===== config.mk =====
export PLATFORM = asap7
export DESIGN_NAME = dmem_arbiter
export DESIGN_NICKNAME = d
export VERILOG_FILES = /design/src/rtl/dmem_arbiter_pkg.sv /design/src/rtl/dmem_arbiter_rr_arb2.sv /design/src/rtl/dmem_arbiter.sv
export SDC_FILE = /design/constraint.sdc
export NUM_CORES = 1
export LEC_CHECK = 0
export ABC_CLOCK_PERIOD_IN_PS = 270
export BUFFER_PORTS_ARGS = -buffer_cell BUFx4_ASAP7_75t_R
export CORE_AREA = 1 1 19.2 19.4
export CORNER = BC
export CTS_CLUSTER_DIAMETER = 30
export DETAILED_ROUTE_END_ITERATION = 6
export DIE_AREA = 0 0 20.2 20.4
export GPL_ROUTABILITY_DRIVEN = 0
export PLACE_DENSITY = 0.68
export SYNTH_ARGS = -nofsm -noshare
export SYNTH_HDL_FRONTEND = slang
export SYNTH_SLANG_ARGS = --single-unit

===== constraint.sdc =====
# times in ps, capacitances in fF
create_clock -name clk -period 270 [get_ports clk]
set_clock_uncertainty 20 [all_clocks]
set_input_delay 81 -clock clk [delete_from_list [all_inputs] [get_ports clk]]
set_output_delay 81 -clock clk [all_outputs]
set_load 0.5 [all_outputs]

===== src/rtl/dmem_arbiter_pkg.sv =====
// Shared definitions for the data-memory arbiter: FSM states, grant IDs and
// default address/data widths.
package dmem_arbiter_pkg;

    localparam int AW_DEF = 64;
    localparam int DW_DEF = 64;

    localparam logic GNT_CPU = 1'b0;
    localparam logic GNT_LD  = 1'b1;

    typedef enum logic [1:0] {
        ST_IDLE  = 2'd0,
        ST_ISSUE = 2'd1,
        ST_RESP  = 2'd2
    } state_t;

endpackage


===== src/rtl/dmem_arbiter_rr_arb2.sv =====
// Two-way round-robin winner selector; req[0] is the CPU, req[1] the loader.
module rr_arb2
    import dmem_arbiter_pkg::*;
(
    input  logic [1:0] req,
    input  logic       last_grant,
    output logic       winner
);

    always_comb begin
        if (req == 2'b11) begin
            winner = ~last_grant;
        end else if (req[1]) begin
            winner = GNT_LD;
        end else begin
            winner = GNT_CPU;
        end
    end

endmodule


===== src/rtl/dmem_arbiter.sv =====
// Shares one single-ported data memory between the CPU and a loader/debug port.
// Each access takes IDLE -> ISSUE -> RESP; the owner gets a one-cycle done pulse.
module dmem_arbiter
    import dmem_arbiter_pkg::*;
#(
    parameter int AW = AW_DEF,
    parameter int DW = DW_DEF
) (
    input  logic          clk,
    input  logic          reset,

    input  logic          cpu_req,
    input  logic          cpu_we,
    input  logic [AW-1:0] cpu_addr,
    input  logic [DW-1:0] cpu_wdata,
    output logic          cpu_done,
    output logic [DW-1:0] cpu_rdata,
    output logic          cpu_stall,

    input  logic          ld_req,
    input  logic          ld_we,
    input  logic [AW-1:0] ld_addr,
    input  logic [DW-1:0] ld_wdata,
    output logic          ld_done,
    output logic [DW-1:0] ld_rdata,

    output logic          mem_en,
    output logic          mem_we,
    output logic [AW-1:0] mem_addr,
    output logic [DW-1:0] mem_wdata,
    input  logic [DW-1:0] mem_rdata
);

    state_t        state_q, state_d;
    logic          last_grant_q, last_grant_d;
    logic          owner_q, owner_d;
    logic          we_q, we_d;
    logic [AW-1:0] addr_q, addr_d;
    logic [DW-1:0] wdata_q, wdata_d;
    logic          mem_en_q, mem_en_d;
    logic          mem_we_q, mem_we_d;
    logic          cpu_done_q, cpu_done_d;
    logic          ld_done_q, ld_done_d;
    logic          winner;

    rr_arb2 u_rr_arb2 (
        .req        ({ld_req, cpu_req}),
        .last_grant (last_grant_q),
        .winner     (winner)
    );

    always_comb begin
        state_d      = state_q;
        last_grant_d = last_grant_q;
        owner_d      = owner_q;
        we_d         = we_q;
        addr_d       = addr_q;
        wdata_d      = wdata_q;
        mem_en_d     = 1'b0;
        mem_we_d     = 1'b0;
        cpu_done_d   = 1'b0;
        ld_done_d    = 1'b0;

        case (state_q)
            ST_IDLE: begin
                if (cpu_req || ld_req) begin
                    owner_d      = winner;
                    last_grant_d = winner;
                    we_d         = (winner == GNT_LD) ? ld_we    : cpu_we;
                    addr_d       = (winner == GNT_LD) ? ld_addr  : cpu_addr;
                    wdata_d      = (winner == GNT_LD) ? ld_wdata : cpu_wdata;
                    mem_en_d     = 1'b1;
                    mem_we_d     = we_d;
                    state_d      = ST_ISSUE;
                end
            end
            ST_ISSUE: begin
                cpu_done_d = (owner_q == GNT_CPU);
                ld_done_d  = (owner_q == GNT_LD);
                state_d    = ST_RESP;
            end
            ST_RESP: begin
                state_d = ST_IDLE;
            end
            default: begin
                state_d = ST_IDLE;
            end
        endcase
    end

    always_ff @(posedge clk) begin
        if (reset) begin
            state_q      <= ST_IDLE;
            last_grant_q <= GNT_LD;
            owner_q      <= GNT_CPU;
            we_q         <= 1'b0;
            addr_q       <= '0;
            wdata_q      <= '0;
            mem_en_q     <= 1'b0;
            mem_we_q     <= 1'b0;
            cpu_done_q   <= 1'b0;
            ld_done_q    <= 1'b0;
        end else begin
            state_q      <= state_d;
            last_grant_q <= last_grant_d;
            owner_q      <= owner_d;
            we_q         <= we_d;
            addr_q       <= addr_d;
            wdata_q      <= wdata_d;
            mem_en_q     <= mem_en_d;
            mem_we_q     <= mem_we_d;
            cpu_done_q   <= cpu_done_d;
            ld_done_q    <= ld_done_d;
        end
    end

    // Reset gates the write strobe immediately so an aborted store never lands.
    assign mem_we    = mem_we_q & ~reset;
    assign mem_en    = mem_en_q;
    assign mem_addr  = addr_q;
    assign mem_wdata = wdata_q;

    assign cpu_done  = cpu_done_q;
    assign ld_done   = ld_done_q;
    assign cpu_rdata = (cpu_done_q && !we_q) ? mem_rdata : '0;
    assign ld_rdata  = (ld_done_q && !we_q) ? mem_rdata : '0;
    assign cpu_stall = cpu_req & ~cpu_done_q;

endmodule


# Word-level counts from Yosys, hierarchy flattened
# Index checks and enable logic that the tools add are counted.
# W data, S select, Z words.
# classes
n_eq_ne,3
muxes,10
bitwise_logic,9
reduce_logical,9
# ops
cell,n
$mux W64,4
$not A1 Y1,7
$mux W1,4
$pmux W2 S2,1
$reduce_or A2 Y1,2
$reduce_or A3 Y1,1
$and A1 B1 Y1,2
$eq A2 B1 Y1 const B,1
$eq A2 B2 Y1 const B,1
$logic_and A1 B1 Y1,2
$logic_not A2 Y1,1
$mux W2,1
$ne A2 B2 Y1 const B,1
$reduce_and A2 Y1,1
$logic_not A1 Y1,1
$logic_or A1 B1 Y1,1
# totals
word_cells,41
output_inout_bits,261
register_bits,137

# Longest topological paths before layout
# depth
depth_word,3
ltp_mapped,6
ltp_nobuf,4

# By module
# Synthesis repeated with hierarchy kept, for this count alone.
# hier_totals
cells_unflattened,1035
area_unflattened_um2,115.692
# by_module_without_submodules
mod,seq_area_each_um2,instances,area_per_inst_um2,cells_each
dmem_arbiter,39.949,1,115.517,1033
rr_arb2,0.000,1,0.175,2

# Worst setup path before layout
# OpenSTA, ideal clock, no wires.
# synth_timing
path_type,input to register
startpoint,in ld_req
endpoint,reg addr_q[26] (netlist: mem_addr[26])
slack_ps,41.7
setup_ps,15.2
cell_stages,6
path_buffers,3
arrival_ps,193.1
required_ps,234.8
cell_sequence,BUFx3 OAI21x1 BUFx6f BUFx2 AO21x1 OA211x2
# synth_between
elab_chain_len,3
word_cells_on_any_way,6
cone_classes,eq/ne (1); mux (3); reduce/logical (2)
# synth_lines
element,line_no,rtl
"start, declared",dmem_arbiter.sv:20,"input logic ld_req,"
$eq A2 B2 Y1 / $mux W1 (equally long branches),"dmem_arbiter_rr_arb2.sv:11, dmem_arbiter_rr_arb2.sv:13",
$mux W1,dmem_arbiter_rr_arb2.sv:11,if (req == 2'b11) begin
$mux W64,dmem_arbiter.sv:70,addr_d = (winner == GNT_LD) ? ld_addr : cpu_addr;
"end signal, assigned",dmem_arbiter.sv:108,addr_q <= addr_d;
"end, declared",dmem_arbiter.sv:38,"logic [AW-1:0] addr_q, addr_d;"
# Several ways; a longest one is shown, not always the timed one.
# A chain may end at the register's enable or synchronous reset.

# Worst setup path after layout
# layout_timing
startpoint,reg we_q
endpoint,out cpu_rdata[5]
# layout_between
elab_chain_len,3
# layout_lines
element,line_no,rtl
"start, declared",dmem_arbiter.sv:37,"logic we_q, we_d;"
"start signal, assigned",dmem_arbiter.sv:107,we_q <= we_d;
$logic_not A1 Y1,dmem_arbiter.sv:125,assign cpu_rdata = (cpu_done_q && !we_q) ? mem_rdata : '0;
$logic_and A1 B1 Y1,dmem_arbiter.sv:125,
$mux W64,dmem_arbiter.sv:125,
"end, declared",dmem_arbiter.sv:17,"output logic [DW-1:0] cpu_rdata,"
# No other way between the ends.

==> impl_metrics.env <==
export IMPL_wl_m4_um=584
export IMPL_grt_max_degree=75
export IMPL_clkLatencyLatePin_ps=62
export IMPL_syn_num_nets=1362
export IMPL_synth_cell_types=16
export IMPL_clkSinkCount=137
export IMPL_synthSimpleGateAreaFrac_pct=30.3
export IMPL_ys_seq_elements=137
export IMPL_vias=11300
export IMPL_htreeDepth=4
export IMPL_rsz0062_at_grt="yes"
export IMPL_clkTransAtPathRegs_ps=13
export IMPL_fillers=1807
export IMPL_cp_arrival_ps=188
export IMPL_diodes=0
export IMPL_routed_top_layer="M5"
export IMPL_yosys_area_top_type="DFFHQNx1"
export IMPL_start_kind="register"
export IMPL_drt_iter0_drc=232
export IMPL_m3WireLength_um=1780
export IMPL_io_buffers=586
export IMPL_synth_top_cells_by_area="DFFHQNx1 35%, OA211x2 13%, NAND2x1 10%"
export IMPL_area_delta_synth_final_pct=59.8
export IMPL_dieWidth_um=20.2
export IMPL_power_density_mw_per_mm2=15100
export IMPL_clockBufferDepth=2
export IMPL_cap_violations=0
export IMPL_synth_area_um2=115
export IMPL_irDropWorstVdd_mv=4.52
export IMPL_grt_overflow=0
export IMPL_die_y_um=20.4
export IMPL_first_global_vias=11000
export IMPL_tns_ps=-1909
export IMPL_status="finished, violations left"
export IMPL_yosys_warnings=1
export IMPL_multi_input_area_um2=62.0
export IMPL_cts_tree="built"
export IMPL_setup_violations=128
export IMPL_fin_crit_sh_pct=107
export IMPL_regArea_um2=40.0
export IMPL_ioPinCount=587
export IMPL_synth_top_cell_area_share_pct=34.6
export IMPL_end_kind="output port"
export IMPL_cp_max_fo=25
export IMPL_async_reset_ff_share_pct=0
export IMPL_wl_m2_um=1360
export IMPL_nets=1907
export IMPL_drc=0
export IMPL_synth_xor_area_share_pct=0
export IMPL_vias_per_cell=6.56
export IMPL_p_leak_nw=132
export IMPL_synth_fa_ha_area_share_pct=0
export IMPL_hold_path_class="in -> reg"
export IMPL_worstMarginPinSlew_ps=126
export IMPL_crit_type="reg -> out"
export IMPL_synth_common_cells="137 x DFFHQNx1, 136 x INVx1, 133 x NAND2x1, 131 x AND2x2"
export IMPL_wl_per_cell_um=2.46
export IMPL_dp_hpwl_um=3330
export IMPL_numCtsBuffers=17
export IMPL_relSlewSlack_pct=60.6
export IMPL_min_period_ps=289
export IMPL_firstDrtPassIters=4
export IMPL_postRouteAntennaNets=0
export IMPL_setup_slack_ps=-19.0
export IMPL_rows=67
export IMPL_core_area_um2=328
export IMPL_track_usage_pct=12.0
export IMPL_ys_flop_type="DFFHQNx1"
export IMPL_routed_wl_um=4250
export IMPL_grt_pass1_wl_um=6150
export IMPL_avgSynthCellArea_um2=0.111
export IMPL_violations="setup timing"
export IMPL_slew_viol_final=0
export IMPL_synthesis_instances=1036
export IMPL_synth_most_common_cell="DFFHQNx1"
export IMPL_clock_fmax_ghz=3.46
export IMPL_start_util_pct=35.2
export IMPL_dieArea_um2=412
export IMPL_synth_compound_area_share_pct=23.4
export IMPL_total_power_w=0.00278
export IMPL_ctsRootBufferMaster="BUFx4"
export IMPL_ys_seq_area_share_pct=34.6
export IMPL_hold_buffers=0
export IMPL_synth_comb_area_leader="simple AND/OR/NAND/NOR gates"
export IMPL_drive_above_1_share_pct=58.0
export IMPL_crit_required_ps=169
export IMPL_finalHoldViolCount=0
## where the power goes
group          switching (W)  internal (W)  total, W
clock               0.000316      0.000580  0.000896
sequential         0.0000643      0.000893  0.000957
combinational       0.000339      0.000591  0.000930
## layer usage
metal | track usage, % | up-vias
M4 | 7.75 | 353
M3 | 21.5 | 860
M7 | 0 | -
M2 | 22.2 | 5621
M5 | 8.65 | 0
M6 | 0 | 0
M1 | - | 4498
## layout make-up
| class | instances | share of cell area (%) |
|---|---|---|
| inverters | 137 | 3.29 |
| clock buffers | 28 | 3.03 |
| clock inverters | 3 | 0.118 |
| well taps | 134 | 2.12 |
| flip-flops and latches | 137 | 21.7 |
| repair buffers | 625 | 36.2 |
| multi-input cells | 663 | 33.6 |
## timing repair
| item | 4_1_cts | 5_1_grt |
|---|---|---|
| endpoints found under the setup margin | 130 | 130 |
| gates resized for setup | 47 | 58 |
| setup buffers | 2 | 0 |
| pin swaps | 21 | 22 |
| endpoints found under the hold margin | 0 | 0 |
| cloned | 4 | 2 |
## logic make-up after synthesis
family / Yosys count
buffers and inverters: 236
flip-flops: 137
AO/OA/AOI/OAI: 264
AND/OR/NAND/NOR: 399
## registers in the layout, summed over array words and instances, names as in the netlist
signal        count
mem_addr         64
mem_wdata        64
state_q           2
cpu_done          1
last_grant_q      1
ld_done           1
mem_en            1
mem_we_q          1
owner_q           1
we_q              1
## placed cells by master (no fill, tap or decap)
cell,count
BUFx24,3
BUFx3,14
BUFx12,5
OA211x2,130
INVx2,3
AND2x2,131
OA21x2,1
INVx3,4
AND2x4,1
AND3x1,130
BUFx4f,75
AO32x1,1
NOR2x1,4
DFFHQNx1,136
BUFx16f,1
OAI21x1,2
BUFx2,4
INVx1,133
BUFx10,18
DFFHQNx2,1
BUFx4,513
NAND2x1,133
BUFx6f,16
BUFx12f,4
AO21x1,130
## final timing paths
kind	from	end	slack [ps]	depth (start not counted)
setup / recovery	we_q	cpu_rdata[5]	-19	4
hold / removal	reset	owner_q	15	2
setup reg to reg	last_grant_q	mem_addr[57]	48	4
hold reg to reg	owner_q	cpu_done	22	1
## critical path, cell delays in order (launching register included)
cell and delay (ps):
DFFHQNx2 41, BUFx6f 18, BUFx6f 22, AND3x1 20, BUFx4 18
## stage by stage
stage	cells	worst slack (ps)	area, um2	util, %	hold WS [ps]
after global routing	1727	-26.9	185	56.2	10.6
after floorplan	1036	41.7	115	-	20.3
after CTS	1725	-20.4	183	55.9	12.5
after global placement	1688	20.3	176	53.5	22.1
final	1727	-19.0	185	56.2	14.6
after detailed placement	1688	18.8	176	53.5	22.1
(Power assumes the default switching activity.)
